This design was run with a modified .lib file in place of the original IHP SG13G2 PDK's. Gate delays, capacitances and power were changed (see the excerpt below), so these are not the results of the original IHP SG13G2. The PDK's .lef, .gds and wire RC files are unchanged.

## src/rtl/riscv_test_pkg.sv

```systemverilog
`default_nettype none
// +----------------------------------------------------------------------+
// | riscv_test_pkg : verdict encoding and hang-detector constants        |
// | Revision: 1.0                                                        |
// +----------------------------------------------------------------------+
package riscv_test_pkg;

  typedef enum logic [2:0] {
    ST_RUN     = 3'd0,
    ST_PASS    = 3'd1,
    ST_FAIL    = 3'd2,
    ST_TIMEOUT = 3'd3,
    ST_HANG    = 3'd4
  } status_e;

  localparam int HANG_LIMIT = 256;
  // One extra bit so the stall count can hold HANG_LIMIT itself.
  localparam int STALL_W = $clog2(HANG_LIMIT) + 1;

endpackage
`default_nettype wire

```

## src/rtl/riscv_test_monitor_sat_counter.sv

```systemverilog
`default_nettype none
// +----------------------------------------------------------------------+
// | sat_counter : up-counter that sticks at all-ones, sync clear         |
// | Revision: 1.0                                                        |
// +----------------------------------------------------------------------+
module sat_counter #(
  parameter int W = 8
) (
  input  logic         clk,
  input  logic         rst,
  input  logic         inc,
  input  logic         clr,
  output logic [W-1:0] count
);

  always_ff @(posedge clk or negedge rst) begin
    if (!rst) begin
      count <= '0;
    end else if (clr) begin
      count <= '0;
    end else if (inc && (count != '1)) begin
      count <= count + W'(1);
    end
  end

endmodule
`default_nettype wire

```

## src/rtl/riscv_test_monitor.sv

```systemverilog
`default_nettype none
// +----------------------------------------------------------------------+
// | riscv_test_monitor : watches tohost stores and reports a verdict;    |
// | TEST_MONITOR_HANG_EN adds a retire-stall hang detector.             |
// | Revision: 1.0                                                        |
// +----------------------------------------------------------------------+
module riscv_test_monitor
  import riscv_test_pkg::*;
#(
  parameter int                ADDR_W      = 32,
  parameter int                DATA_W      = 32,
  parameter logic [ADDR_W-1:0] TOHOST_ADDR = 32'h0000_1000,
  parameter int                TIMEOUT     = 5000,
  parameter int                CNT_W       = 32
) (
  input  logic              clk,
  input  logic              rst,
  input  logic              st_valid,
  input  logic [ADDR_W-1:0] st_addr,
  input  logic [DATA_W-1:0] st_data,
  input  logic              retire,
  output logic              done,
  output logic              pass,
  output logic [2:0]        status,
  output logic [DATA_W-2:0] fail_test,
  output logic [CNT_W-1:0]  cycles,
  output logic [CNT_W-1:0]  instret
);

  localparam logic [CNT_W-1:0] TIMEOUT_LAST = CNT_W'(TIMEOUT - 1);

  status_e           state;
  status_e           state_nxt;
  logic [DATA_W-2:0] fail_q;
  logic              hit;
  logic              hit_pass;
  logic              hit_fail;
  logic              timeout_hit;
  logic              hang_hit;
  logic              stay_run;

  // Even nonzero tohost values are syscalls and fall through untouched.
  assign hit         = st_valid && (st_addr == TOHOST_ADDR) && (st_data != '0);
  assign hit_pass    = hit && (st_data == DATA_W'(1));
  assign hit_fail    = hit && st_data[0] && !hit_pass;
  assign timeout_hit = (TIMEOUT != 0) && (cycles == TIMEOUT_LAST);

`ifdef TEST_MONITOR_HANG_EN
  logic [STALL_W-1:0] stall_cnt;

  sat_counter #(.W(STALL_W)) u_stall (
    .clk   (clk),
    .rst   (rst),
    .inc   ((state == ST_RUN) && !retire),
    .clr   (retire),
    .count (stall_cnt)
  );

  assign hang_hit = !retire && (stall_cnt == STALL_W'(HANG_LIMIT - 1));
`else
  assign hang_hit = 1'b0;
`endif

  always_ff @(posedge clk or negedge rst) begin
    if (!rst) begin
      state <= ST_RUN;
    end else begin
      state <= state_nxt;
    end
  end

  always_comb begin
    state_nxt = state;
    if (state == ST_RUN) begin
      if (hit_pass) begin
        state_nxt = ST_PASS;
      end else if (hit_fail) begin
        state_nxt = ST_FAIL;
      end else if (timeout_hit) begin
        state_nxt = ST_TIMEOUT;
      end else if (hang_hit) begin
        state_nxt = ST_HANG;
      end
    end
  end

  always_ff @(posedge clk or negedge rst) begin
    if (!rst) begin
      fail_q <= '0;
    end else if ((state == ST_RUN) && hit_fail) begin
      fail_q <= st_data[DATA_W-1:1];
    end
  end

  // Counters stop on the verdict edge itself, so they report the last RUN cycle.
  assign stay_run = (state == ST_RUN) && (state_nxt == ST_RUN);

  sat_counter #(.W(CNT_W)) u_cycles (
    .clk   (clk),
    .rst   (rst),
    .inc   (stay_run),
    .clr   (1'b0),
    .count (cycles)
  );

  sat_counter #(.W(CNT_W)) u_instret (
    .clk   (clk),
    .rst   (rst),
    .inc   (stay_run && retire),
    .clr   (1'b0),
    .count (instret)
  );

  assign done      = (state != ST_RUN);
  assign pass      = (state == ST_PASS);
  assign status    = state;
  assign fail_test = fail_q;

endmodule
`default_nettype wire

```

## config.mk

```make
export PLATFORM = ihp-sg13g2
export DESIGN_NAME = riscv_test_monitor
export DESIGN_NICKNAME = d
export VERILOG_FILES = /design/src/rtl/riscv_test_pkg.sv /design/src/rtl/riscv_test_monitor_sat_counter.sv /design/src/rtl/riscv_test_monitor.sv
export SDC_FILE = /design/constraint.sdc
export NUM_CORES = 1
export LEC_CHECK = 0
export BUFFER_PORTS_ARGS = -buffer_cell sg13g2_buf_2
export CAP_MARGIN = 25
export CORE_ASPECT_RATIO = 0.5
export CORE_MARGIN = 17
export CORE_UTILIZATION = 53
export DETAILED_ROUTE_END_ITERATION = 6
export GPL_ROUTABILITY_DRIVEN = 0
export HOLD_SLACK_MARGIN = 0.08
export LIB_FILES = /design/modified/sg13g2_stdcell_typ_1p20V_25C.lib
export PLACE_DENSITY = 0.9
export SLEW_MARGIN = 0
export SYNTH_ARGS = -nofsm -noshare
export SYNTH_HDL_FRONTEND = slang
export SYNTH_HIERARCHICAL = 1
export SYNTH_SLANG_ARGS = --single-unit
```

## constraint.sdc

```tcl
create_clock -name clk -period 3.1 [get_ports clk]
set_clock_uncertainty 0.1 [all_clocks]
set_input_delay 0.62 -clock clk [delete_from_list [all_inputs] [get_ports clk]]
set_output_delay 0.62 -clock clk [all_outputs]
set_load 0.02 [all_outputs]
```

## ihp-sg13g2_excerpts/config.mk

```make
# From ihp-sg13g2/config.mk (excerpt)
# The design's config.mk overrides what is set with ?=.
export DONT_USE_CELLS += \
sg13g2_lgcp_1 \
sg13g2_sighold \
sg13g2_slgcp_1 \
sg13g2_dfrbp_2
export IO_PLACER_V ?= Metal2
export IO_PLACER_H ?= Metal3
export CORE_MARGIN ?= 17.5
export PLACE_DENSITY ?= 0.65
export MIN_ROUTING_LAYER    ?= Metal2
export MAX_ROUTING_LAYER    ?= Metal5
```

## ihp-sg13g2_excerpts/tech.lef

```lef
# From ihp-sg13g2/lef/sg13g2_tech.lef (excerpt)
LAYER Metal1
  TYPE ROUTING ;
  DIRECTION HORIZONTAL ;
  PITCH 0.42 ;
  WIDTH 0.16 ;
END Metal1
LAYER Metal2
  TYPE ROUTING ;
  DIRECTION VERTICAL ;
  PITCH 0.48 ;
  WIDTH 0.20 ;
END Metal2
LAYER Metal3
  TYPE ROUTING ;
  DIRECTION HORIZONTAL ;
  PITCH 0.42 ;
  WIDTH 0.20 ;
END Metal3
LAYER Metal4
  TYPE ROUTING ;
  DIRECTION VERTICAL ;
  PITCH 0.48 ;
  WIDTH 0.20 ;
END Metal4
LAYER Metal5
  TYPE ROUTING ;
  DIRECTION HORIZONTAL ;
  PITCH 0.42 ;
  WIDTH 0.20 ;
END Metal5
# From ihp-sg13g2/lef/sg13g2_stdcell.lef (excerpt)
SITE CoreSite
  CLASS CORE ;
  SIZE 0.48 BY 3.78 ;
END CoreSite
```

## ihp-sg13g2_excerpts/setRC.tcl

```tcl
# From ihp-sg13g2/setRC.tcl (excerpt)
# kohm/um and pF/um, for estimates until the routed wires are extracted.
set_layer_rc -layer Metal2 -resistance 2.53519E-03 -capacitance 1.69121E-04
set_layer_rc -layer Metal3 -resistance 1.54329E-03 -capacitance 1.82832E-04
set_layer_rc -layer Metal4 -resistance 6.31424E-04 -capacitance 1.66454E-04
set_layer_rc -layer Metal5 -resistance 6.84051E-04 -capacitance 8.57431E-05
set_wire_rc -signal -resistance 2.07259E-03 -capacitance 1.73072E-04
set_wire_rc -clock -resistance 2.48603E-03 -capacitance 1.44812E-04
```

## ihp-sg13g2_excerpts/modified/cells.lib

```liberty
/* modified .lib: these are not the original PDK's values */
/* Excerpt of the modified library that the flow read. Cells: for some kinds of gate, the type with
   the most total area after synthesis (run 1). Some cells of the worst setup path after synthesis
   (run 1) are included. Some of that path's arcs have their delay table, with only the index points
   near the path's slews and loads. Where several tables fit an arc's edges, the slowest sets its
   delay; tables that set no delay on this path are left out. Further tables are examples, with
   their first few index points only. Other cells, attributes and tables are omitted. */
/* /design/modified/sg13g2_stdcell_typ_1p20V_25C.lib (modified) */
library (sg13g2_stdcell_typ_1p20V_25C) {
  delay_model : table_lookup;
  capacitive_load_unit (1,pf);
  leakage_power_unit : "1pW";
  time_unit : "1ns";
  voltage_unit : "1V";
  nom_voltage : 1.2;
  power_lut_template (POWER_7x7ds1) {
    variable_1 : input_transition_time;
    variable_2 : total_output_net_capacitance;
  }
  lu_table_template (TIMING_DELAY_7x7ds1) {
    variable_1 : input_net_transition;
    variable_2 : total_output_net_capacitance;
  }
  power_lut_template (passive_POWER_7x1ds1) {
    variable_1 : input_transition_time;
  }
  cell (sg13g2_a21oi_1) {
    area : 9.072;
    cell_leakage_power : 124.78;
    pin (Y) {
      direction : "output";
      function : "!((A1*A2)+B1)";
      timing () {
        related_pin : "A1";
        timing_sense : negative_unate;
        timing_type : combinational;
        cell_rise (TIMING_DELAY_7x7ds1) {
          index_1 ("0.0186, 0.0966");
          index_2 ("0.001, 0.0234");
          values ( \
            "0.0426883, 0.16262", \
            "0.0661095, 0.192157" \
          );
        }
      }
    }
    pin (A1) {
      direction : "input";
      capacitance : 0.0022303;
      rise_capacitance : 0.00220958;
      fall_capacitance : 0.00225102;
    }
    pin (A2) {
      direction : "input";
      capacitance : 0.00225662;
      rise_capacitance : 0.00229091;
      fall_capacitance : 0.00222234;
    }
    pin (B1) {
      direction : "input";
      capacitance : 0.00212993;
      rise_capacitance : 0.00218211;
      fall_capacitance : 0.00207776;
    }
  }
  cell (sg13g2_and2_1) {
    area : 9.072;
    pin (X) {
      direction : "output";
      function : "(A*B)";
      timing () {
        related_pin : "B";
        timing_sense : positive_unate;
        timing_type : combinational;
        cell_rise (TIMING_DELAY_7x7ds1) {
          index_1 ("0.174, 0.3294");
          index_2 ("0.001, 0.0234, 0.039");
          values ( \
            "0.165861, 0.261482, 0.320481", \
            "0.206906, 0.305934, 0.364828" \
          );
        }
      }
    }
    pin (A) {
      direction : "input";
      capacitance : 0.00213575;
      rise_capacitance : 0.00213727;
      fall_capacitance : 0.00213422;
    }
    pin (B) {
      direction : "input";
      capacitance : 0.00213034;
      rise_capacitance : 0.00217518;
      fall_capacitance : 0.0020855;
    }
  }
  cell (sg13g2_and4_1) {
    area : 14.5152;
    cell_leakage_power : 78.9927;
    pin (X) {
      direction : "output";
      function : "(A*B*C*D)";
      internal_power () {
        related_pin : "D";
        rise_power (POWER_7x7ds1) {
          index_1 ("0.0186, 0.0966");
          index_2 ("0.001, 0.0234");
          values ( \
            "0.0131101, 0.0134187", \
            "0.0128552, 0.0132432" \
          );
        }
      }
    }
    pin (A) {
      direction : "input";
      capacitance : 0.00199061;
      rise_capacitance : 0.00197938;
      fall_capacitance : 0.00200184;
    }
    pin (B) {
      direction : "input";
      capacitance : 0.00209646;
      rise_capacitance : 0.00212542;
      fall_capacitance : 0.0020675;
    }
    pin (C) {
      direction : "input";
      capacitance : 0.0020926;
      rise_capacitance : 0.00212937;
      fall_capacitance : 0.00205582;
    }
    pin (D) {
      direction : "input";
      capacitance : 0.00209929;
      rise_capacitance : 0.00214399;
      fall_capacitance : 0.00205457;
    }
  }
  cell (sg13g2_buf_1) {
    area : 7.2576;
    cell_leakage_power : 68.3965;
    pin (X) {
      direction : "output";
      function : "A";
    }
    pin (A) {
      direction : "input";
      capacitance : 0.00183335;
      rise_capacitance : 0.00185711;
      fall_capacitance : 0.00180958;
    }
  }
  cell (sg13g2_buf_4) {
    area : 14.5152;
    pin (X) {
      direction : "output";
      function : "A";
      timing () {
        related_pin : "A";
        timing_sense : positive_unate;
        timing_type : combinational;
        cell_fall (TIMING_DELAY_7x7ds1) {
          index_1 ("0.0186, 0.0966");
          index_2 ("0.001, 0.0936");
          values ( \
            "0.0618202, 0.12538", \
            "0.0988466, 0.163404" \
          );
        }
      }
    }
    pin (A) {
      direction : "input";
      capacitance : 0.00299874;
      rise_capacitance : 0.00312595;
      fall_capacitance : 0.00287154;
    }
  }
  cell (sg13g2_dfrbpq_1) {
    area : 48.9888;
    cell_leakage_power : 393.097;
    pin (Q) {
      direction : "output";
      function : "IQ";
      timing () {
        related_pin : "CLK";
        timing_sense : non_unate;
        timing_type : rising_edge;
        cell_rise (TIMING_DELAY_7x7ds1) {
          index_1 ("0.0186, 0.0966, 0.174");
          index_2 ("0.001, 0.0234, 0.039");
          values ( \
            "0.229779, 0.325687, 0.389362", \
            "0.285008, 0.381762, 0.445607", \
            "0.322741, 0.419318, 0.483146" \
          );
        }
      }
    }
    pin (CLK) {
      direction : "input";
      capacitance : 0.00196647;
      rise_capacitance : 0.00210824;
      fall_capacitance : 0.00180108;
      internal_power () {
        rise_power (passive_POWER_7x1ds1) {
          index_1 ("0.0186, 0.0966");
          values ( \
            "0.0203261, 0.0196153" \
          );
        }
      }
    }
    pin (D) {
      direction : "input";
      capacitance : 0.00100793;
      rise_capacitance : 0.00100077;
      fall_capacitance : 0.0010151;
    }
    pin (RESET_B) {
      direction : "input";
      capacitance : 0.00361153;
      rise_capacitance : 0.00361858;
      fall_capacitance : 0.00360565;
    }
    ff (IQ,IQN) {
      clear : "RESET_B'";
      clocked_on : "CLK";
      next_state : "D";
    }
  }
  cell (sg13g2_inv_1) {
    area : 5.4432;
    cell_leakage_power : 44.1022;
    pin (Y) {
      direction : "output";
      function : "!(A)";
      timing () {
        related_pin : "A";
        timing_sense : negative_unate;
        timing_type : combinational;
        cell_rise (TIMING_DELAY_7x7ds1) {
          index_1 ("0.0186, 0.0966");
          index_2 ("0.001, 0.0234, 0.039");
          values ( \
            "0.0339318, 0.14008, 0.211426", \
            "0.0657251, 0.210175, 0.284364" \
          );
        }
      }
    }
    pin (A) {
      direction : "input";
      capacitance : 0.00217926;
      rise_capacitance : 0.00221859;
      fall_capacitance : 0.00213994;
    }
  }
  cell (sg13g2_mux2_1) {
    area : 18.144;
    cell_leakage_power : 201.998;
    pin (X) {
      direction : "output";
      function : "(!S*A0)+(S*A1)";
      timing () {
        related_pin : "S";
        timing_sense : negative_unate;
        timing_type : combinational;
        when : "(A0 * !A1)";
        cell_fall (TIMING_DELAY_7x7ds1) {
          index_1 ("0.0186, 0.0966");
          index_2 ("0.001, 0.0234");
          values ( \
            "0.15524, 0.229246", \
            "0.192631, 0.266557" \
          );
        }
      }
      internal_power () {
        related_pin : "S";
        rise_power (POWER_7x7ds1) {
          index_1 ("0.0186, 0.0966");
          index_2 ("0.001, 0.0234, 0.039");
          values ( \
            "0.011346, 0.0118217, 0.0118561", \
            "0.0112318, 0.0116834, 0.0117564" \
          );
        }
      }
    }
    pin (A0) {
      direction : "input";
      capacitance : 0.00233566;
      rise_capacitance : 0.00237133;
      fall_capacitance : 0.00229999;
    }
    pin (A1) {
      direction : "input";
      capacitance : 0.00242307;
      rise_capacitance : 0.0024586;
      fall_capacitance : 0.00238755;
    }
    pin (S) {
      direction : "input";
      capacitance : 0.00424226;
      rise_capacitance : 0.00428114;
      fall_capacitance : 0.00420339;
    }
  }
  cell (sg13g2_nand3_1) {
    area : 9.072;
    pin (Y) {
      direction : "output";
      function : "!(A*B*C)";
      timing () {
        related_pin : "C";
        timing_sense : negative_unate;
        timing_type : combinational;
        cell_rise (TIMING_DELAY_7x7ds1) {
          index_1 ("0.0186, 0.0966, 0.174");
          index_2 ("0.001, 0.0234");
          values ( \
            "0.0282479, 0.0863047", \
            "0.0555782, 0.125633", \
            "0.0713517, 0.157678" \
          );
        }
      }
    }
    pin (A) {
      direction : "input";
      capacitance : 0.00302376;
      rise_capacitance : 0.00306153;
      fall_capacitance : 0.00298599;
    }
    pin (B) {
      direction : "input";
      capacitance : 0.00315996;
      rise_capacitance : 0.00327066;
      fall_capacitance : 0.00304927;
    }
    pin (C) {
      direction : "input";
      capacitance : 0.00312813;
      rise_capacitance : 0.00325526;
      fall_capacitance : 0.00300099;
    }
  }
  cell (sg13g2_nand4_1) {
    area : 10.8864;
    cell_leakage_power : 45.7859;
    pin (Y) {
      direction : "output";
      function : "!(A*B*C*D)";
      timing () {
        related_pin : "C";
        timing_sense : negative_unate;
        timing_type : combinational;
        cell_fall (TIMING_DELAY_7x7ds1) {
          index_1 ("0.0966, 0.174");
          index_2 ("0.001, 0.0234");
          values ( \
            "0.094356, 0.258392", \
            "0.110487, 0.281853" \
          );
        }
      }
    }
    pin (A) {
      direction : "input";
      capacitance : 0.00301458;
      rise_capacitance : 0.00304759;
      fall_capacitance : 0.00298156;
    }
    pin (B) {
      direction : "input";
      capacitance : 0.00316086;
      rise_capacitance : 0.00326233;
      fall_capacitance : 0.00305937;
    }
    pin (C) {
      direction : "input";
      capacitance : 0.00318052;
      rise_capacitance : 0.00329534;
      fall_capacitance : 0.00306571;
    }
    pin (D) {
      direction : "input";
      capacitance : 0.00314931;
      rise_capacitance : 0.00327733;
      fall_capacitance : 0.00302129;
    }
  }
  cell (sg13g2_nor2_1) {
    area : 7.2576;
    cell_leakage_power : 71.3142;
    pin (Y) {
      direction : "output";
      function : "!(A+B)";
    }
    pin (A) {
      direction : "input";
      capacitance : 0.00282783;
      rise_capacitance : 0.00280133;
      fall_capacitance : 0.00285434;
    }
    pin (B) {
      direction : "input";
      capacitance : 0.00271473;
      rise_capacitance : 0.00278328;
      fall_capacitance : 0.00264617;
    }
  }
  cell (sg13g2_nor3_1) {
    area : 9.072;
    pin (Y) {
      direction : "output";
      function : "!(A+B+C)";
      timing () {
        related_pin : "B";
        timing_sense : negative_unate;
        timing_type : combinational;
        cell_rise (TIMING_DELAY_7x7ds1) {
          index_1 ("0.0186, 0.0966, 0.174");
          index_2 ("0.001, 0.0234, 0.039");
          values ( \
            "0.074182, 0.280972, 0.423206", \
            "0.100342, 0.31085, 0.453467", \
            "0.11692, 0.338138, 0.48084" \
          );
        }
      }
    }
    pin (A) {
      direction : "input";
      capacitance : 0.00280021;
      rise_capacitance : 0.00276222;
      fall_capacitance : 0.00283819;
    }
    pin (B) {
      direction : "input";
      capacitance : 0.0028107;
      rise_capacitance : 0.00280176;
      fall_capacitance : 0.00281965;
    }
    pin (C) {
      direction : "input";
      capacitance : 0.00269585;
      rise_capacitance : 0.00276785;
      fall_capacitance : 0.00262385;
    }
  }
  cell (sg13g2_o21ai_1) {
    area : 9.072;
    cell_leakage_power : 68.3856;
    pin (Y) {
      direction : "output";
      function : "!((A1+A2)*B1)";
      timing () {
        related_pin : "A1";
        timing_sense : negative_unate;
        timing_type : combinational;
        cell_rise (TIMING_DELAY_7x7ds1) {
          index_1 ("0.0186, 0.0966, 0.174");
          index_2 ("0.001, 0.0234");
          values ( \
            "0.0868939, 0.290715", \
            "0.123953, 0.332842", \
            "0.148049, 0.368895" \
          );
        }
      }
    }
    pin (A1) {
      direction : "input";
      capacitance : 0.00360756;
      rise_capacitance : 0.00370667;
      fall_capacitance : 0.00350844;
    }
    pin (A2) {
      direction : "input";
      capacitance : 0.00357444;
      rise_capacitance : 0.00377447;
      fall_capacitance : 0.00337442;
    }
    pin (B1) {
      direction : "input";
      capacitance : 0.0034343;
      rise_capacitance : 0.00353059;
      fall_capacitance : 0.00333801;
    }
  }
  cell (sg13g2_or3_1) {
    area : 12.7008;
    cell_leakage_power : 67.0577;
    pin (X) {
      direction : "output";
      function : "(A+B+C)";
      timing () {
        related_pin : "A";
        timing_sense : positive_unate;
        timing_type : combinational;
        cell_rise (TIMING_DELAY_7x7ds1) {
          index_1 ("0.0186, 0.0966, 0.174");
          index_2 ("0.001, 0.0234, 0.039");
          values ( \
            "0.0690753, 0.141451, 0.18822", \
            "0.112823, 0.18562, 0.232347", \
            "0.142566, 0.216532, 0.263218" \
          );
        }
      }
    }
    pin (A) {
      direction : "input";
      capacitance : 0.002698;
      rise_capacitance : 0.002709;
      fall_capacitance : 0.00268701;
    }
    pin (B) {
      direction : "input";
      capacitance : 0.00262874;
      rise_capacitance : 0.00266696;
      fall_capacitance : 0.00259052;
    }
    pin (C) {
      direction : "input";
      capacitance : 0.0024992;
      rise_capacitance : 0.00259937;
      fall_capacitance : 0.00239905;
    }
  }
  cell (sg13g2_tielo) {
    area : 7.2576;
    cell_leakage_power : 40.4936;
    pin (L_LO) {
      direction : "output";
      function : "0";
    }
  }
  cell (sg13g2_xnor2_1) {
    area : 14.5152;
    cell_leakage_power : 109.07;
    pin (Y) {
      direction : "output";
      function : "!(A^B)";
      timing () {
        related_pin : "A";
        timing_sense : non_unate;
        timing_type : combinational;
        cell_rise (TIMING_DELAY_7x7ds1) {
          index_1 ("0.0186, 0.0966");
          index_2 ("0.001, 0.0234, 0.039");
          values ( \
            "0.0620116, 0.212513, 0.315036", \
            "0.0934091, 0.249185, 0.352122" \
          );
        }
      }
    }
    pin (A) {
      direction : "input";
      capacitance : 0.00421634;
      rise_capacitance : 0.00424124;
      fall_capacitance : 0.00419145;
    }
    pin (B) {
      direction : "input";
      capacitance : 0.00381623;
      rise_capacitance : 0.00383221;
      fall_capacitance : 0.00380026;
    }
  }
}
```

(results with the modified .lib)
-- Cells and area after synthesis (run 1), for the excerpt's cell types
- cells by type (cell type ; count ; area (µm²)):
    dfrbpq_1 ; 97 ; 4751.9
    mux2_1 ; 39 ; 707.6
    and4_1 ; 24 ; 348.4
    nor2_1 ; 45 ; 326.6
    a21oi_1 ; 32 ; 290.3
    nor3_1 ; 32 ; 290.3
    xnor2_1 ; 18 ; 261.3
    nand4_1 ; 21 ; 228.6
    nand3_1 ; 21 ; 190.5
    o21ai_1 ; 18 ; 163.3
    and2_1 ; 17 ; 154.2
    inv_1 ; 20 ; 108.9
    buf_1 ; 11 ; 79.8
    or3_1 ; 4 ; 50.8
    buf_4 ; 2 ; 29.0
    tielo ; 1 ; 7.3
    types not in the excerpt (16) ; 97 ; 1112.2
    all cells ; 499 ; 9101.0

-- Worst setup path after synthesis (run 1), arc by arc
No wires, ideal clock.
- path type: in2reg
- input arrival: 0.6200 ns
- arcs (cell type ; pins ; edges ; input slew (ns) ; load capacitance (pF) ; cell delay (ns)):
    nor4_2 ; B -> Y ; rise -> fall ; 0.0000 ; 0.0030 ; 0.0240
    nand3_1 ; C -> Y ; fall -> rise ; 0.0207 ; 0.0054 ; 0.0405
    nor4_1 ; B -> Y ; rise -> fall ; 0.0378 ; 0.0117 ; 0.0680
    nor3_1 ; B -> Y ; fall -> rise ; 0.0608 ; 0.0103 ; 0.1747
    and2_1 ; B -> X ; rise -> rise ; 0.1775 ; 0.0081 ; 0.1971
    and4_1 ; D -> X ; rise -> rise ; 0.0666 ; 0.0114 ; 0.2640
    nand4_1 ; C -> Y ; rise -> fall ; 0.1001 ; 0.0029 ; 0.1088
    buf_4 ; A -> X ; fall -> fall ; 0.0915 ; 0.0333 ; 0.1189
    nor3_2 ; B -> Y ; fall -> rise ; 0.0414 ; 0.0146 ; 0.1385
    and4_1 ; D -> X ; rise -> rise ; 0.1347 ; 0.0043 ; 0.2565
    mux2_1 ; S -> X ; rise -> fall ; 0.0642 ; 0.0010 ; 0.1772
- data arrival time: 2.1882 ns
- data required time: 2.8195 ns
- path slack: 0.6313 ns

(results with the modified .lib)
==> results of run 1 <==
## kinds of logic (layout without fill, tap and decap cells)
kind of cell    after synthesis  count (layout)  share of synthesized area, %
other cells                   1               3                        0.0797
buf+inv                      42             243                          3.77
mux                          40              40                          7.99
flops                        97              97                          52.2
simple gates                246             246                          27.4
xor+xnor                     18              18                          2.87
compound gates               55              55                          5.72
## worst max-delay path: cells and delay by family (launching register included)
kind             cells  cell delay [ns]
AND/OR/NAND/NOR      9             1.86
flip-flops           1             0.37
multiplexers         1             0.20
## Yosys cell counts (4+ instances only)
cell / n
a21oi_1: 32
buf_1: 11
nand3_1: 21
dfrbpq_1: 97
o21ai_1: 18
nor4_1: 26
nor2b_1: 15
nor4_2: 7
buf_2: 6
nor2_1: 45
nand2_1: 19
nor3_1: 32
and2_1: 17
inv_1: 20
mux2_1: 39
and4_1: 24
or3_1: 4
nand4_1: 21
xnor2_1: 18
## registers in the layout, summed over array words and instances (netlist names)
signal,count
fail_test,31
status,2
u_instret/count,32
u_cycles/count,32
## final timing paths
kind / slack [ns] / from / endpoint / cells past startpoint
setup / recovery: 0.39 / u_cycles/count[18]$_DFFE_PN0P_ / u_instret/count[24]$_DFFE_PN0P_ / 10
hold / removal: 0.30 / status[0]$_DFF_PN0_ / status[0]$_DFF_PN0_ / 1
setup reg to reg: 0.39 / u_cycles/count[18]$_DFFE_PN0P_ / u_instret/count[24]$_DFFE_PN0P_ / 10
hold reg to reg: 0.30 / status[0]$_DFF_PN0_ / status[0]$_DFF_PN0_ / 1
max in group asynchronous: 1.54 / rst / fail_test[27]$_DFFE_PN0P_ / 5
min in group asynchronous: 0.53 / rst / u_instret/count[31]$_DFFE_PN0P_ / 1
## final cells by class
class | count | area share (%)
clock buffer | 32 | 7.73
inverter | 20 | 0.950
multi-input combinational | 359 | 34.9
sequential | 97 | 41.5
tie | 3 | 0.190
timing repair buffer | 191 | 14.7
## metal layers
layer   wire (um)  global-route usage (%)  up-vias
Metal5          4                       0        -
Metal4       1000                   0.295        2
Metal3       7950                    13.5      178
Metal2      11900                    27.1     2195
Metal1          -                       -     2277
## power groups by stage
| stage | logic, mW | clock network (mW) | registers (mW) |
|---|---|---|---|
| after detailed placement | 0.0992 | 0 | 3.16 |
| after floorplan | 0.0195 | 0 | 3.16 |
| after CTS | 0.0997 | 2.05 | 3.13 |
| final | 0.103 | 2.04 | 3.13 |
| after global routing | 0.110 | 2.11 | 3.13 |
| after global placement | 0.0969 | 0 | 3.16 |
==> impl_results.md, run 1 <==
- Number of global-route vias before repair: 4512
- Clock transition at the registers of the reported paths: 0.03 ns
- Worst setup margin: 0.387 ns
- Pleak: 286 nW
- YS warnings: 5
- Placed Cells: 670
- Die area: 27800 um^2
- Post_cts resized: 0
- Tapcell count: 0
- Critical path peak fanout: 6
- Critical Path Source Type: flip-flop
- Postcts setup bufs: 0
- Crit path required time: 3.09 ns
- HP Class: reg -> reg
- Syn avg cell area: 18.2 um^2
- Hold Vio Cnt, Final: 0
- Seq pwr share: 59.4%
- Post-Syn Area: 9100 um^2
- Mapped Cells: 499
- Inserted Clock Buffers: 17
- Register area: 4750 um^2
- Tmin final: 2.71 ns
- Pre-CTS setup slack: 0.192 ns
- Overall power: 5.27 mW
- Die Span X: 219 um
- Sw frac: 6.92%
- CP max-delay cell: dfrbpq_1
- Top cells by area, synth: dfrbpq_1 (52%), mux2_1 (7.8%), and4_1 (3.8%)
- Largest net degree at the start of global routing: 34
- Final Instance Area: 11500 um^2
- Post-layout nets: 757
- Max Slew Vio Count: 0
- Setup-failing EPs final: 0
- CTS tree: built
- CTS Sinks: 97
- Crit Path Class: reg -> reg
- Logic pwr share: 2.0%
- Die height: 127 um
- FP Rows: 24
- Footprint of the multi-input gates: 4000 um^2
- Sequential fraction of the synthesis area: 52.2%
- Worst slew margin: 81.1%
- CTS hold repair buffers: 0
- Slew @ Worst Pin: 0.473 ns
- Vias: 4652
- CP cell instances: nor4_1, nand4_1, nor4_1, nor3_1, and2_1, and4_1, nand4_1, nor3_2, and4_1, mux2_1
- Clock Power Share: 38.6%
- DP HPWL: 16200 um
- Fin crit share: 87.5%
- Synth top area share: 52.2%
- Initial antenna violation count: 0
- Fin util: 68.3%
- Initial core utilization: 54.3%
- Synthesis-to-layout area growth: 25.9%
- Status: finished, violations left
- Layout cell share with drive strength beyond 1: 29.9%
- Commonest register cell after synthesis: dfrbpq_1
- Peak supply drop: 0.00591 V
- Post-Route WL: 20800 um
- Post-Layout Cell Count: 702
- Max-fanout violation count: 1
- I/O Buffers: 166
- Setup TNS: 0 ns
- Diode count: 0
- Hold WS: 0.303 ns
- Via-per-instance ratio: 6.63
- Skew-Pair Late Insertion Delay: 0.26 ns
- Antenna viol nets, final: 0
- Bufs on Longest Clock Path: 2
- Most frequent cells in the layout: buf_2 (181), dfrbpq_1 (97), nor2_1 (45)
- Max Cap Viol: 0
- Gr usage total: 9.77%
- Placed instance area: 10600 um^2
- Commonest non-fill, non-tap cell in the layout: buf_2
- Worst Path Arrival: 2.70 ns
- Internal Power: 4.91 mW
- Netlist cell types: 32
- Fill cells: 781
- Failing checks: fanout limit
- RSZ-0062 raised after global routing: no
- Yosys reg bits: 97
- First-pass GRT wire length: 31600 um
- Slowest stage delay, CP: 0.37 ns
- CTS H-Tree Depth: 4
- IO Pins: 168
- First-pass iteration count of the detailed router: 5
- Drc violations: 0
- 1st-iter DRT viols: 295
- Synth area leader: dfrbpq_1
- Core box area: 16800 um^2
- Routed length per instance: 29.7 um
- PD cells: 460 nW/um^2
- NetSw: 0.365 mW
- Fmax: 369 MHz
- Remaining global-route overflow: 0
- Clock Tree Root: buf_8
- Crit. End Element: flip-flop
(Power assumes the default switching activity.)
==> inputs of run 2 (changes only) <==
==> constraint.sdc (replaced) <==
create_clock -name clk -period 3.1 [get_ports clk]
set_clock_uncertainty 0.1 [all_clocks]
set_input_delay 0.31 -clock clk [delete_from_list [all_inputs] [get_ports clk]]
set_output_delay 0.31 -clock clk [all_outputs]
set_load 0.02 [all_outputs]
(results with the modified .lib)
==> run 2 against run 1 <==
The run still ends with fanout limit unresolved. Clock-buffer cell count unchanged. Power barely moved. Flip-flop and latch count unchanged.
==> impl_results.md, run 2 (same netlist as run 1, synthesis figures left out) <==
- CTS tree: built
- Die Span X: 219 um (unchanged)
- Clock transition at the registers of the reported paths: 0.03 ns (about the same)
- Fin crit share: 88.3% (+0.81 points)
- CTS hold repair buffers: 0 (unchanged)
- Failing checks: fanout limit
- First-pass GRT wire length: 30700 um (-2.8%)
- Skew-Pair Late Insertion Delay: 0.26 ns (about the same)
- PD cells: 461 nW/um^2 (+0.16%)
- Crit. End Element: flip-flop
- Drc violations: 0 (unchanged)
- Die area: 27800 um^2 (unchanged)
- RSZ-0062 raised after global routing: no
- Largest net degree at the start of global routing: 34 (unchanged)
- Antenna viol nets, final: 0 (unchanged)
- Postcts setup bufs: 0 (unchanged)
- Number of global-route vias before repair: 4446 (-1.5%)
- Max-fanout violation count: 1 (unchanged)
- Final Instance Area: 11400 um^2 (-0.19%)
- Setup-failing EPs final: 0 (unchanged)
- 1st-iter DRT viols: 306 (+3.7%)
- Via-per-instance ratio: 6.45 (-2.7%)
- Max Cap Viol: 0 (unchanged)
- Fmax: 365 MHz (-0.92%)
- Peak supply drop: 0.00581 V (-1.7%)
- Initial core utilization: 54.3% (unchanged)
- Most frequent cells in the layout: buf_2 (181), dfrbpq_1 (97), nor2_1 (45)
- Vias: 4507 (-3.1%)
- Tapcell count: 0 (unchanged)
- Commonest non-fill, non-tap cell in the layout: buf_2
- Pre-CTS setup slack: 0.415 ns (+0.223 ns)
- Max Slew Vio Count: 0 (unchanged)
- DP HPWL: 15900 um (-1.6%)
- Diode count: 0 (unchanged)
- Crit path required time: 3.09 ns (about the same)
- Fin util: 68.2% (-0.13 points)
- IO Pins: 168 (unchanged)
- Setup TNS: 0 ns (unchanged)
- Critical path peak fanout: 8 (+2)
- HP Class: in -> reg
- Tmin final: 2.74 ns (+0.0251 ns)
- Clock Tree Root: buf_8
- Slew @ Worst Pin: 0.452 ns (-0.0218 ns)
- Worst setup margin: 0.361 ns (-0.0251 ns)
- I/O Buffers: 166 (unchanged)
- FP Rows: 24 (unchanged)
- First-pass iteration count of the detailed router: 4 (-1)
- Synthesis-to-layout area growth: 25.6%
- Core box area: 16800 um^2 (unchanged)
- Remaining global-route overflow: 0 (unchanged)
- Worst Path Arrival: 2.73 ns (+0.03 ns)
- CTS H-Tree Depth: 4 (unchanged)
- Placed instance area: 10500 um^2 (-0.21%)
- Worst slew margin: 82.0% (+0.87 points)
- Layout cell share with drive strength beyond 1: 30.0% (+0.13 points)
- Initial antenna violation count: 0 (unchanged)
- CTS Sinks: 97 (unchanged)
- Die height: 127 um (unchanged)
- Post-layout nets: 754 (-0.40%)
- Post-Route WL: 20400 um (-2.1%)
- Placed Cells: 667 (-0.45%)
- Inserted Clock Buffers: 17 (unchanged)
- Pleak: 288 nW (+0.80%)
- Post-Layout Cell Count: 699 (-0.43%)
- Status: finished, violations left
- Overall power: 5.27 mW (about the same)
- Post_cts resized: 0 (unchanged)
- Hold Vio Cnt, Final: 0 (unchanged)
- Hold WS: 0.172 ns (-0.131 ns)
- Gr usage total: 9.56% (-0.21 points)
- Bufs on Longest Clock Path: 2 (unchanged)
- Critical Path Source Type: flip-flop
- Crit Path Class: reg -> reg
- Routed length per instance: 29.2 um (-1.7%)
## run 2: cell count changes in the layout (fill, tap and decap cells not counted)
cell	delta
buf_1	-3
## run 2: final cells by class
type / count / area [um^2]
fill: 784 / 5330
inverter: 20 / 109
timing repair buffer: 188 / 1670
multi-input combinational: 359 / 4000
sequential: 97 / 4750
tie: 3 / 21.8
clock buffer: 32 / 885
## run 2: critical path, stage by stage, from the launching register on
cell and delay, ns:
dfrbpq_1 0.37, nor4_1 0.11, nand4_1 0.07, nor4_1 0.08, nor3_1 0.23, and2_1 0.25
and4_1 0.31, nand4_1 0.33, nor3_2 0.23, and4_1 0.28, mux2_1 0.18
## run 2: per-layer routing
layer	share of wire, %	vias up	routed length [um]	GRT usage, %
Metal1	-	2285	-	-
Metal2	59	2088	12000	27.0
Metal3	38	134	7720	13.0
Metal4	3.2	0	646	0.0984
Metal5	0	-	0	0
## run 2: report_power, final
part,internal (mW),switching (mW)
logic,0.0595,0.0430
clock network,1.72,0.316
registers,3.13,0.00419
total,4.91,0.363
## run 2: worst paths after layout
path                                                startpoint                               to  slack (ns)  depth (start not counted)
max in group asynchronous                                  rst   u_cycles/count[29]$_DFFE_PN0P_        1.85                          5
worst max-delay path            u_cycles/count[11]$_DFFE_PN0P_  u_instret/count[24]$_DFFE_PN0P_        0.36                         10
worst min-delay path                                st_data[2]         fail_test[1]$_DFFE_PN0P_        0.17                          2
min in group asynchronous                                  rst  u_instret/count[29]$_DFFE_PN0P_        0.22                          1
worst min register to register             status[0]$_DFF_PN0_              status[0]$_DFF_PN0_        0.30                          1
worst max register to register  u_cycles/count[11]$_DFFE_PN0P_  u_instret/count[24]$_DFFE_PN0P_        0.36                         10
==> inputs of run 3 (changes only) <==
clock period = 2.6 ns   (was 3.1 ns; I/O delays follow)
(results with the modified .lib)
==> run 3 against run 2 <==
The run still ends with fanout limit unresolved. Clock power rose by 19%. Global-route usage up 0.11 points. Largest power group unchanged. Routed wire length up 0.49%. Clock-buffer cell count unchanged. Critical endpoint is now u_instret/count[29]$_DFFE_PN0P_.
==> impl_results.md, run 3 (same netlist as run 1, synthesis figures left out) <==
- I/O Buffers: 166 (unchanged)
- Commonest non-fill, non-tap cell in the layout: buf_2
- NetSw: 0.435 mW (+20%)
- CTS tree: built
- Initial antenna violation count: 0 (unchanged)
- Crit path required time: 2.59 ns (-0.50 ns)
- Gr usage total: 9.67% (+0.11 points)
- Worst Path Arrival: 2.41 ns (-0.32 ns)
- Max Slew Vio Count: 0 (unchanged)
- FP Rows: 24 (unchanged)
- Vias: 4654 (+3.3%)
- Failing checks: fanout limit
- Post-Route WL: 20500 um (+0.49%)
- Critical Path Source Type: flip-flop
- Initial core utilization: 54.3% (unchanged)
- Overall power: 6.29 mW (+19%)
- Most frequent cells in the layout: buf_2 (183), dfrbpq_1 (97), buf_1 (47)
- Critical path peak fanout: 5 (-3)
- Fmax: 414 MHz (+14%)
- Die area: 27800 um^2 (unchanged)
- Largest net degree at the start of global routing: 34 (unchanged)
- Metal4 WL: 988 um (+53%)
- Placed Cells: 690 (+3.4%)
- Setup-failing EPs final: 0 (unchanged)
- Worst setup margin: 0.187 ns (-0.174 ns)
- Post-layout nets: 781 (+3.6%)
- Synthesis-to-layout area growth: 27.8%
- Setup TNS: 0 ns (unchanged)
- Tmin final: 2.41 ns (-0.326 ns)
- Pleak: 283 nW (-1.8%)
- Die Span X: 219 um (unchanged)
- Core box area: 16800 um^2 (unchanged)
- Max-fanout violation count: 1 (unchanged)
- DP HPWL: 16200 um (+2.0%)
- Seq pwr share: 59.4% (about the same)
- Clock Power Share: 38.7% (about the same)
- Worst slew margin: 81.5% (-0.45 points)
- CTS hold repair buffers: 0 (unchanged)
- Routed length per instance: 28.2 um (-3.2%)
- Diode count: 0 (unchanged)
- First-pass iteration count of the detailed router: 4 (unchanged)
- Highest routed layer: Metal4
- Status: finished, violations left
- Post-Layout Cell Count: 726 (+3.9%)
- Via-per-instance ratio: 6.41 (-0.58%)
- Remaining global-route overflow: 0 (unchanged)
- Max Cap Viol: 0 (unchanged)
- Placed instance area: 10700 um^2 (+1.6%)
- Post_cts resized: 0 (unchanged)
- Peak supply drop: 0.0166 V (+190%)
- Hold WS: 0.121 ns (-0.0502 ns)
- Die height: 127 um (unchanged)
- WL Metal2: 11700 um (-2.5%)
- IO Pins: 168 (unchanged)
- RSZ-0062 raised after global routing: no
- Metal3 WL: 7770 um (+0.71%)
- Final Instance Area: 11600 um^2 (+1.7%)
- Crit Path Class: reg -> reg
- HP Class: in -> reg
- First-pass GRT wire length: 31100 um (+1.3%)
- Number of global-route vias before repair: 4495 (+1.1%)
- Fin util: 69.4% (+1.2 points)
- Drc violations: 0 (unchanged)
- Fin crit share: 92.8% (+4.5 points)
- Internal Power: 5.85 mW (+19%)
- Crit. End Element: flip-flop
- Slew @ Worst Pin: 0.463 ns (+0.0113 ns)
- Hold Vio Cnt, Final: 0 (unchanged)
- Antenna viol nets, final: 0 (unchanged)
- Tapcell count: 0 (unchanged)
- Pre-CTS setup slack: 0.177 ns (-0.238 ns)
- Skew-Pair Late Insertion Delay: 0.27 ns (about the same)
- CTS H-Tree Depth: 4 (unchanged)
- Bufs on Longest Clock Path: 2 (unchanged)
- PD cells: 540 nW/um^2 (+17%)
- Layout cell share with drive strength beyond 1: 29.2% (-0.84 points)
- 1st-iter DRT viols: 364 (+19%)
- CTS Sinks: 97 (unchanged)
- Inserted Clock Buffers: 17 (unchanged)
- Clock Tree Root: buf_8
- Logic pwr share: 2.0% (about the same)
- Clock transition at the registers of the reported paths: 0.03 ns (about the same)
- Sw frac: 6.91% (+0.023 points)
==> run 3: per-layer routing <==
metal   vias to the layer above  track usage [%]
Metal5                        -                0
Metal3                      172             13.5
Metal2                     2140             26.8
Metal4                        0            0.230
Metal1                     2342                -
==> run 3: worst paths after layout <==
| check | startpoint | end | slack, ns | depth (start not counted) |
|---|---|---|---|---|
| worst max-delay path | u_cycles/count[19]$_DFFE_PN0P_ | u_instret/count[29]$_DFFE_PN0P_ | 0.19 | 11 |
| worst min-delay path | st_data[18] | fail_test[17]$_DFFE_PN0P_ | 0.12 | 2 |
| worst max register to register | u_cycles/count[19]$_DFFE_PN0P_ | u_instret/count[29]$_DFFE_PN0P_ | 0.19 | 11 |
| worst min register to register | status[0]$_DFF_PN0_ | status[0]$_DFF_PN0_ | 0.32 | 1 |
| max in group asynchronous | rst | fail_test[4]$_DFFE_PN0P_ | 1.61 | 4 |
| min in group asynchronous | rst | u_instret/count[29]$_DFFE_PN0P_ | 0.17 | 1 |
==> run 3: worst max-delay path: stages, from the launching register on <==
cell and delay, ns:
dfrbpq_1 0.34, nor4_1 0.10, nand4_1 0.07, nor4_1 0.07
nor3_1 0.17, and2_1 0.22, and4_1 0.32, nand4_1 0.20
buf_1 0.13, nor4_2 0.25, nand3_1 0.13, mux2_1 0.16
==> run 3: layout make-up <==
cell class	instances	area, um^2
inverter	20	109
timing repair buffer	215	1870
tie	3	21.8
fill	754	5130
clock buffer	32	885
sequential	97	4750
multi-input combinational	359	4000
==> run 3: repair_timing <==
item                                   in CTS  in global routing
setup endpoints to repair                   0                  3
endpoints found under the hold margin       0                  0
setup buffers                               0                  4
==> run 3: power groups by stage <==
stage	combinational, mW	sequential, mW	clock (mW)
4_1_cts	0.121	3.73	2.45
3_5_place_dp	0.121	3.76	0
5_1_grt	0.134	3.73	2.51
2_1_floorplan	0.0232	3.77	0
3_3_place_gp	0.118	3.76	0
6_report	0.125	3.73	2.43
